### src/rtl/pipelined_barrel_shifter.sv
// Pipelined barrel shifter (LSL/LSR/ASR/ROR) with a capture stage followed by one
// shift stage per ShiftAmt bit; a stalled output freezes the whole pipeline.
module pipelined_barrel_shifter #(
    parameter int unsigned WIDTH   = 16,
    parameter int unsigned SHAMT_W = $clog2(WIDTH)
) (
    input  logic               clk,
    input  logic               reset,
    input  logic [WIDTH-1:0]   Operand,
    input  logic [SHAMT_W-1:0] ShiftAmt,
    input  logic [1:0]         Mode,
    input  logic               InValid,
    output logic               InReady,
    output logic [WIDTH-1:0]   Result,
    output logic               Carry,
    output logic               OutValid,
    input  logic               OutReady
);

    localparam int unsigned L = SHAMT_W;

    typedef enum logic [1:0] {
        MODE_LSL = 2'b00,
        MODE_LSR = 2'b01,
        MODE_ASR = 2'b10,
        MODE_ROR = 2'b11
    } mode_e;

    typedef struct packed {
        logic               valid;
        logic               carry;
        mode_e              mode;
        logic [SHAMT_W-1:0] shamt;
        logic [WIDTH-1:0]   data;
    } stage_t;

    // stg_q[0] holds the captured operation; stg_q[k+1] has shift bit k applied
    stage_t stg_q [L+1];
    stage_t stg_d [L+1];
    logic   stall;

    // Apply a shift of 2^k when bit k of the shift amount is set. The carry is the
    // last bit to leave, so each shifting stage overwrites the running carry.
    function automatic stage_t shift_step(input stage_t s, input int unsigned k);
        stage_t             r;
        logic [SHAMT_W-1:0] sel;
        logic [WIDTH-1:0]   rt;
        logic [WIDTH-1:0]   lf;
        int unsigned        sh;
        r   = s;
        sh  = 32'd1 << k;
        sel = s.shamt >> k;
        rt  = s.data >> (sh - 32'd1);
        lf  = s.data << (sh - 32'd1);
        if (s.valid && sel[0]) begin
            case (s.mode)
                MODE_LSL: begin
                    r.data  = s.data << sh;
                    r.carry = lf[WIDTH-1];
                end
                MODE_LSR: begin
                    r.data  = s.data >> sh;
                    r.carry = rt[0];
                end
                MODE_ASR: begin
                    r.data  = $signed(s.data) >>> sh;
                    r.carry = rt[0];
                end
                MODE_ROR: begin
                    r.data  = (s.data >> sh) | (s.data << (WIDTH - sh));
                    r.carry = rt[0];
                end
            endcase
        end
        return r;
    endfunction

    assign stall   = stg_q[L].valid && !OutReady;
    assign InReady = !stall;

    // Bubbles enter as all-zero stages so Result/Carry read 0 whenever not valid
    always_comb begin
        stg_d[0] = '0;
        if (InValid) begin
            stg_d[0].valid = 1'b1;
            stg_d[0].mode  = mode_e'(Mode);
            stg_d[0].shamt = ShiftAmt;
            stg_d[0].data  = Operand;
        end
        for (int unsigned k = 0; k < L; k++) begin
            stg_d[k+1] = shift_step(stg_q[k], k);
        end
    end

    always_ff @(posedge clk or posedge reset) begin
        if (reset) begin
            for (int unsigned k = 0; k <= L; k++) begin
                stg_q[k] <= '0;
            end
        end else if (!stall) begin
            for (int unsigned k = 0; k <= L; k++) begin
                stg_q[k] <= stg_d[k];
            end
        end
    end

    assign Result   = stg_q[L].data;
    assign Carry    = stg_q[L].carry;
    assign OutValid = stg_q[L].valid;

endmodule

### config.mk
export PLATFORM = asap7
export DESIGN_NAME = pipelined_barrel_shifter
export DESIGN_NICKNAME = d
export VERILOG_FILES = /design/src/rtl/pipelined_barrel_shifter.sv
export SDC_FILE = /design/constraint.sdc
export NUM_CORES = 1
export LEC_CHECK = 0
export BUFFER_PORTS_ARGS = -buffer_cell BUFx2_ASAP7_75t_R
export CORE_UTILIZATION = 35
export CORNER = TC
export DETAILED_ROUTE_END_ITERATION = 6
export PLACE_DENSITY = 0.62
export SLEW_MARGIN = 25
export SYNTH_ARGS = -nofsm -noshare
export SYNTH_HDL_FRONTEND = slang
export SYNTH_SLANG_ARGS = --single-unit
### constraint.sdc
# times in ps, capacitances in fF
create_clock -name clk -period 739 [get_ports clk]
set_input_delay 147.8 -clock clk [delete_from_list [all_inputs] [get_ports clk]]
set_output_delay 147.8 -clock clk [all_outputs]
set_load 2 [all_outputs]
==> flow_metrics.tcl, run 1 <==
set metrics [dict create \
    drt-wirelength-per-cell_um 1.819 \
    synth_cells 594 \
    powerDensity_nw_per_um2 8982 \
    hold_class "reg -> reg" \
    netlist-cell-type-count 28 \
    dp_hpwl_mm 1.031 \
    leakage_nw 56.86 \
    via_count 5572 \
    grt_pass1_vias 5170 \
    ys_warn_count 1 \
    cts-root-buf "BUFx4" \
    grt_max_degree 108 \
    cp.required_ps 591 \
    rsz0062_at_grt "no" \
    syn_avg_cell_area_um2 0.1457 \
    drive_above_1_share_pct 28.57 \
    rows 57 \
    area_delta_synth_final_pct 9.838 \
    synth.largest_area_cell "DFFASRHQNx1" \
    fmax_mhz 2005 \
    finish.utilization_pct 39.44 \
    cp-end-kind "output port" \
    grt_overflow 0 \
    worst_pin_slew_ps 233.8 \
    io_pins 45 \
    cts.sinks 107 \
    antenna_cells 0 \
    clockBufferDepth 2 \
    place_congestion 0.5458 \
    drc 0 \
    busiest_layer "M2" \
    portBuffers 44 \
    fill_cells 1198 \
    finalSetupTns_ps 0 \
    vias_per_cell 6.845 \
    drtIter0Drc 189 \
    yosysSeqAreaShare_pct 46.87 \
    die_h_um 17.73 \
    synth_top_area_share_pct 46.87 \
    drv_cap 0 \
    synth_area_um2 86.55 \
    cts_resized 0 \
    use_m3_pct 12.00 \
    cts_tree "done" \
    first_pass_iters 4 \
    nNetsFinal 721 \
    setup_viol_count_final 0 \
    start_util_pct 35.91 \
    dieWidth_um 17.73 \
    grtUsagem4_pct 1.969 \
    start_kind "flip-flop" \
    ys_ff_latch 107 \
    holdBufCountCts 0 \
    gr-usage-all-layers_pct 5.819 \
    grt_pass1_wl_mm 2.490 \
    coreArea_um2 241.0 \
    synth_area_leaders "DFFASRHQNx1, OA21x2, AO21x1" \
    ir_worst_vdd_mv 3.103 \
    crit_fanout 38 \
    clk_transition_reported_paths_ps 30 \
    postCtsSetupBuffers 0 \
    finalMaxSlewViolations 0 \
    wl_mm 1.481 \
    arrival_ps 351 \
    cts_made_buffers 9 \
    status "finished, final reports clean" \
    skew_ps 6.368 \
    floorplan.die_area_um2 314.2 \
    relSlewSlack_pct 26.93 \
    fin_crit_ps 498.7 \
    htreeDepth 3 \
    crit_type "reg -> out" \
    worstSkewPairLatency_ps 69 \
    fin_crit_sh_pct 67.48 \
    use_m2_pct 13.03 \
    hold_violations 0 \
    ant_nets 0 \
]
==> power breakdown <==
group | switching [W] | internal [W]
Combinational | 0.000180 | 0.000209
Sequential | 0.000100 | 0.000267
Clock | 0.0000571 | 0.0000408
==> stage by stage <==
stage               instances  hold WS [ps]  power (W)  setup WS, ps  area [µm²]
global route              814         56.59  0.0008889         223.4       95.06
floorplan                 700         54.45  0.0007339         306.1       91.18
CTS                       814         55.70  0.0008577         235.1       95.06
detailed placement        798         57.29  0.0007634         260.7       93.20
global placement          798         57.15  0.0007584         259.0       93.20
finish                    814         55.23  0.0008538         240.3       95.06
==> worst max-delay path, stage by stage, from the launching register on <==
cell         delay [ps]
DFFASRHQNx1         113
NOR2x2              109
INVx3                26
BUFx2                28
==> layer usage <==
| metal | share of wire, % | wire length, µm | vias up |
|---|---|---|---|
| M6 | 0 | 0 | 0 |
| M5 | 1.8 | 26 | 0 |
| M2 | 41 | 608 | 3195 |
| M3 | 51 | 750 | 187 |
| M1 | - | - | 2171 |
| M4 | 6.3 | 94 | 19 |
| M7 | 0 | 0 | - |
==> worst paths after layout <==
check	startpoint	end	slack, ps	cells past startpoint
hold reg to reg	stg_q[94]	stg_q[94]	55	1
setup / recovery	OutValid	InReady	240	3
hold / removal	stg_q[94]	stg_q[94]	55	1
max in group asynchronous	reset	stg_d[43]	555	3
setup reg to reg	OutValid	stg_q[94]	308	4
min in group asynchronous	reset	Result[13]	113	3
==> cell usage after synthesis <==
cell	number
AOI22x1	9
OA31x2	1
OA222x2	12
AOI211x1	1
OA21x2	85
OR3x1	8
XOR2x2	1
AO21x1	77
INVx2	1
NOR2x2	3
AOI21x1	50
BUFx2	47
OA211x2	9
OAI21x1	2
AND2x2	10
NOR2x1	3
DFFASRHQNx1	107
OR4x1	2
AND3x1	61
NAND2x1	13
TIEHIx1	1
OR2x2	12
INVx1	47
OAI22x1	14
BUFx4f	4
NAND2x2	2
BUFx6f	1
BUFx3	11
==> cell type report <==
class,instances,area [µm²],area share (%)
Inverter,48,2.158,2.270
Sequential cell,107,40.56,42.67
Tie cell,107,4.680,4.923
Multi-Input combinational cell,375,38.83,40.84
Clock buffer,12,1.502,1.580
Tap cell,114,3.324,3.497
Timing Repair Buffer,47,3.645,3.834
Clock inverter,4,0.3645,0.3834
==> flip-flops by register name (all words and copies together) (netlist names) <==
| signal | flops |
|---|---|
| Carry | 1 |
| stg_q | 67 |
| stg_d | 22 |
| OutValid | 1 |
| Result | 16 |
==> placed cells by master, fill, tap and decap left out, types with 2 or more instances in the layout <==
master,synthesis,final
DFFASRHQNx1,107,107
TIEHIx1,1,107
OA21x2,85,85
AO21x1,77,77
AND3x1,61,61
AOI21x1,50,50
INVx1,47,46
BUFx2,47,44
OAI22x1,14,14
NAND2x1,13,13
OR2x2,12,12
OA222x2,12,12
AND2x2,10,10
OA211x2,9,9
AOI22x1,9,9
BUFx4,0,9
OR3x1,8,8
INVx3,0,4
NOR2x2,3,3
NOR2x1,3,3
BUFx6f,1,3
NAND2x2,2,2
OAI21x1,2,2
OR4x1,2,2
BUFx10,0,2
==> kinds of logic after synthesis <==
group           share of synthesized area [%]
compound gates                          32.78
simple gates                            11.89
buf+inv                                 8.221
flops                                   46.87
xor+xnor                               0.1853
other cells                           0.05054
Power figures use the tool's default switching activity.
==> inputs of run 2 (changes only) <==
- PLACE_DENSITY: 0.62 -> 0.64
- clock period: 739 -> 440 ps (I/O delays scaled with it)
==> run 2 against run 1 <==
The flow now finishes with violations (max-slew violations). Via count is 1.9% lower. Final cell count is 0.49% higher. Sequential power is 66% higher. Sequential share of layout area is 0.20 points lower. Largest power group unchanged.
==> flow_metrics.tcl, run 2 (synthesis results as in run 1) <==
set metrics [dict create \
    leakage_nw 57.48 \
    arrival_ps 282 \
    worstSkewPairLatency_ps 68 \
    portBuffers 44 \
    die_h_um 17.73 \
    regToRegSetupSlack_ps 103 \
    fmax_mhz 2705 \
    multi_input_area_um2 38.83 \
    cts_tree "done" \
    crit_path_cell_trace "NOR2x2, INVx3, BUFx2" \
    ant_nets 0 \
    io_pins 45 \
    grt_pass1_wl_mm 2.454 \
    fill_cells 1206 \
    dieWidth_um 17.73 \
    status "finished with violations" \
    largest_reg_flops 67 \
    dp_hpwl_mm 1.017 \
    placed_area_um2 93.66 \
    area_delta_synth_final_pct 10.34 \
    critical_path.top_delay_family "flip-flops" \
    crit_type "reg -> out" \
    worst_pin_slew_ps 350.0 \
    worst_slack_ps 70.29 \
    via_count 5468 \
    cts-root-buf "BUFx4" \
    drc 0 \
    cp.required_ps 352 \
    finish.utilization_pct 39.62 \
    slowest_stage "DFFASRHQNx1" \
    vias_per_cell 6.685 \
    finalSetupTns_ps 0 \
    htreeDepth 3 \
    grt_pass1_vias 4914 \
    ir_worst_vdd_mv 4.961 \
    cts.sinks 107 \
    final_cell_mix "DFFASRHQNx1, TIEHIx1, OA21x2" \
    cp-end-kind "output port" \
    finalMaxSlewViolations 43 \
    grt_max_degree 114 \
    drt-wirelength-per-cell_um 1.808 \
    clockBufferDepth 2 \
    fin_crit_sh_pct 84.03 \
    rows 57 \
    floorplan.die_area_um2 314.2 \
    grt_overflow 0 \
    postCtsSetupBuffers 0 \
    violations "max-slew violations" \
    start_util_pct 35.91 \
    nNetsFinal 725 \
    powerDensity_nw_per_um2 15000 \
    rsz0062_at_grt "no" \
    first_pass_iters 3 \
    start_kind "flip-flop" \
    max_stage_delay_ps 112 \
    relSlewSlack_pct -9.367 \
    drive_above_1_share_pct 28.98 \
    gr-usage-all-layers_pct 5.781 \
    crit_buf_inv 2 \
    coreArea_um2 241.0 \
    skew_ps 5.529 \
    crit_fanout 18 \
    drv_cap 0 \
    pre_cts_slack_ps 130.8 \
    wl_mm 1.479 \
    fin_crit_ps 369.7 \
    drtIter0Drc 144 \
    post-route-cell-area_um2 95.50 \
    hold_class "in -> async" \
    place_congestion 0.5421 \
    regMostFlops "stg_q" \
    cts_resized 0 \
    hold_violations 0 \
    register_area_um2 40.56 \
    holdBufCountCts 0 \
    setup_viol_count_final 0 \
    cts_made_buffers 9 \
    clk_transition_reported_paths_ps 31 \
    antenna_cells 0 \
]
-- run 2: cell types whose count changed in the layout (fill, tap and decap cells not counted) --
| cell | delta |
|---|---|
| BUFx3 | +3 |
| INVx6 | +1 |
| INVx3 | -2 |
| INVx5 | +2 |
-- run 2: metrics by stage --
step                hold WS, ps  power (W)  instances
floorplan                 54.45   0.001233        700
global placement          56.81   0.001280        802
detailed placement        56.94   0.001285        802
CTS                       24.37   0.001440        818
global route              22.15   0.001492        818
finish                    25.62   0.001432        818
-- run 2: power breakdown --
group | leakage, nW | switching, W | internal [W] | total, W
combinational | 36.5 | 0.000311 | 0.000353 | 0.000664
clock | 2.31 | 0.0000986 | 0.0000619 | 0.000160
sequential | 18.7 | 0.000159 | 0.000449 | 0.000608
total | 57.5 | 0.000569 | 0.000863 | 0.00143
-- run 2: layer usage --
layer	track usage, %	routed length [µm]	vias up
M1	-	-	2179
M2	13.81	620	3090
M3	11.42	752	179
M4	1.846	83	20
M5	1.221	22	0
M6	0	0	0
M7	0	0	-
-- run 2: worst paths after layout --
| check | end | depth (start not counted) | from |
|---|---|---|---|
| min in group clk | stg_d[89] | 3 | ShiftAmt[1] |
| worst max register to register | stg_q[94] | 4 | OutValid |
| worst min-delay path | Result[13] | 2 | reset |
| max in group asynchronous | stg_q[72] | 3 | reset |
| worst min register to register | stg_q[94] | 1 | stg_q[94] |
| worst max-delay path | InReady | 3 | OutValid |
-- run 2: worst reg2reg max path, stage delays in order, from the launching register on --
cell and delay, ps:
DFFASRHQNx1 112, NOR2x2 36, BUFx10 46, OR3x1 115
OAI21x1 10
-- run 2: area by class of cell --
class | count | area share [%]
clock buffers | 11 | 1.359
clock inverters | 5 | 0.5649
inverters | 48 | 2.260
multi-input cells | 375 | 40.66
flip-flops and latches | 107 | 42.47
well taps | 114 | 3.481
tie cells | 107 | 4.901
repair buffers | 51 | 4.305
==> inputs of run 3 (changes only) <==
- clock period: 440 -> 325 ps (I/O delays scaled with it)
==> run 3 against run 2 <==
The run now ends clean. Final cell count grew 1.2%. Critical path type unchanged. Flip-flop and latch count unchanged. Worst hold slack worse by 19 ps. Largest power group unchanged. Count of clock-buffer cells in the layout up 4. Total power rose by 37%. Sequential share of layout area decreased by 0.46 points. Largest cell class unchanged. Die area stayed put. Clock power up 42%. Critical path depth did not move. Via count grew 0.53%. Sequential power up 32%. Core utilization is 0.44 points higher.
==> flow_metrics.tcl, run 3 (synthesis results as in run 1) <==
set metrics [dict create \
    status "finished, final reports clean" \
    cts-root-buf "BUFx4" \
    die_h_um 17.73 \
    placed_area_um2 94.62 \
    finalSetupTns_ps 0 \
    drt-wirelength-per-cell_um 1.829 \
    regMostFlops "stg_q" \
    drc 0 \
    start_util_pct 35.91 \
    holdBufCountCts 0 \
    setup_viol_count_final 0 \
    power.total_w 0.001965 \
    leakage_nw 58.94 \
    largest_reg_flops 67 \
    arrival_ps 218 \
    start_kind "flip-flop" \
    area_delta_synth_final_pct 11.56 \
    ir_worst_vdd_mv 6.017 \
    hold_class "in -> async" \
    top_layer "M5" \
    rsz0062_at_grt "no" \
    hold_violations 0 \
    portBuffers 44 \
    grt_pass1_vias 5118 \
    drive_above_1_share_pct 29.97 \
    cp-end-kind "output port" \
    dieWidth_um 17.73 \
    clk_transition_reported_paths_ps 28 \
    cts.sinks 107 \
    worst_pin_slew_ps 164.2 \
    grt_pass1_wl_mm 2.537 \
    drtIter0Drc 176 \
    cts_tree "done" \
    dr_wl_m3_um 772 \
    htreeDepth 3 \
    drv_cap 0 \
    post-route-cell-area_um2 96.55 \
    finalMaxSlewViolations 0 \
    final_cell_mix "DFFASRHQNx1, TIEHIx1, OA21x2" \
    first_pass_iters 3 \
    powerDensity_nw_per_um2 20350 \
    coreArea_um2 241.0 \
    fill_cells 1219 \
    startpoint "OutValid" \
    fmax_mhz 3533 \
    wl_mm 1.514 \
    dp_hpwl_mm 1.080 \
    via_count 5497 \
    grt_max_degree 114 \
    cts_resized 0 \
    grt_overflow 0 \
    m4_length_um 88 \
    fin_crit_ps 283.1 \
    clockBufferDepth 2 \
    floorplan.die_area_um2 314.2 \
    timing.rr.start "stg_d[69]" \
    postCtsSetupBuffers 0 \
    skew_ps 5.303 \
    fin_crit_sh_pct 87.10 \
    nNetsFinal 736 \
    worstSkewPairLatency_ps 67 \
    wl_m2_um 637 \
    place_congestion 0.5483 \
    ant_nets 0 \
    gr-usage-all-layers_pct 5.983 \
    vias_per_cell 6.639 \
    finish.utilization_pct 40.06 \
    relSlewSlack_pct 48.67 \
    rows 57 \
    antenna_cells 0 \
    io_pins 45 \
    crit_fanout 13 \
    crit_type "reg -> out" \
    cts_made_buffers 9 \
    cp.required_ps 260 \
]
==> run 3: cell type report <==
| cell class | instances | area [µm²] | area share, % |
|---|---|---|---|
| flip-flops and latches | 107 | 40.56 | 42.01 |
| multi-input cells | 375 | 38.83 | 40.21 |
| repair buffers | 62 | 5.074 | 5.255 |
| tie cells | 107 | 4.680 | 4.847 |
| well taps | 114 | 3.324 | 3.443 |
| inverters | 48 | 2.158 | 2.235 |
| clock buffers | 15 | 1.925 | 1.993 |
==> run 3: report_power, final <==
| part | switching (W) | internal [W] |
|---|---|---|
| clock network | 0.000118 | 0.000110 |
| registers | 0.000198 | 0.000608 |
| logic | 0.000444 | 0.000489 |
| total | 0.000759 | 0.00121 |
==> run 3: worst max-delay path: stages, from the launching register on <==
cell and delay (ps):
DFFASRHQNx1 74, BUFx3 38, INVx1 15, BUFx2 23
==> run 3: through the flow <==
step / cells / setup WS (ps) / hold WS [ps]
after floorplan: 700 / 76.81 / 54.45
after global placement: 813 / 41.68 / 57.20
after detailed placement: 813 / 40.33 / 57.09
after CTS: 828 / 37.63 / 5.206
after global routing: 828 / 31.51 / 4.518
final: 828 / 41.92 / 6.552
==> run 3: final timing paths <==
check,to,slack [ps],cells after the start
worst max register to register,stg_q[63],53,4
worst min-delay path,Result[5],7,2
max in group asynchronous,stg_q[39],234,3
min in group clk,stg_q[96],25,3
worst max-delay path,OutValid,42,3
worst min register to register,stg_d[19],52,1
==> run 3: routing by layer <==
metal | vias up | GRT usage [%]
M7 | - | 0
M6 | 0 | 0
M5 | 0 | 0.9919
M4 | 15 | 1.784
M3 | 172 | 12.21
M2 | 3110 | 14.18
M1 | 2200 | -
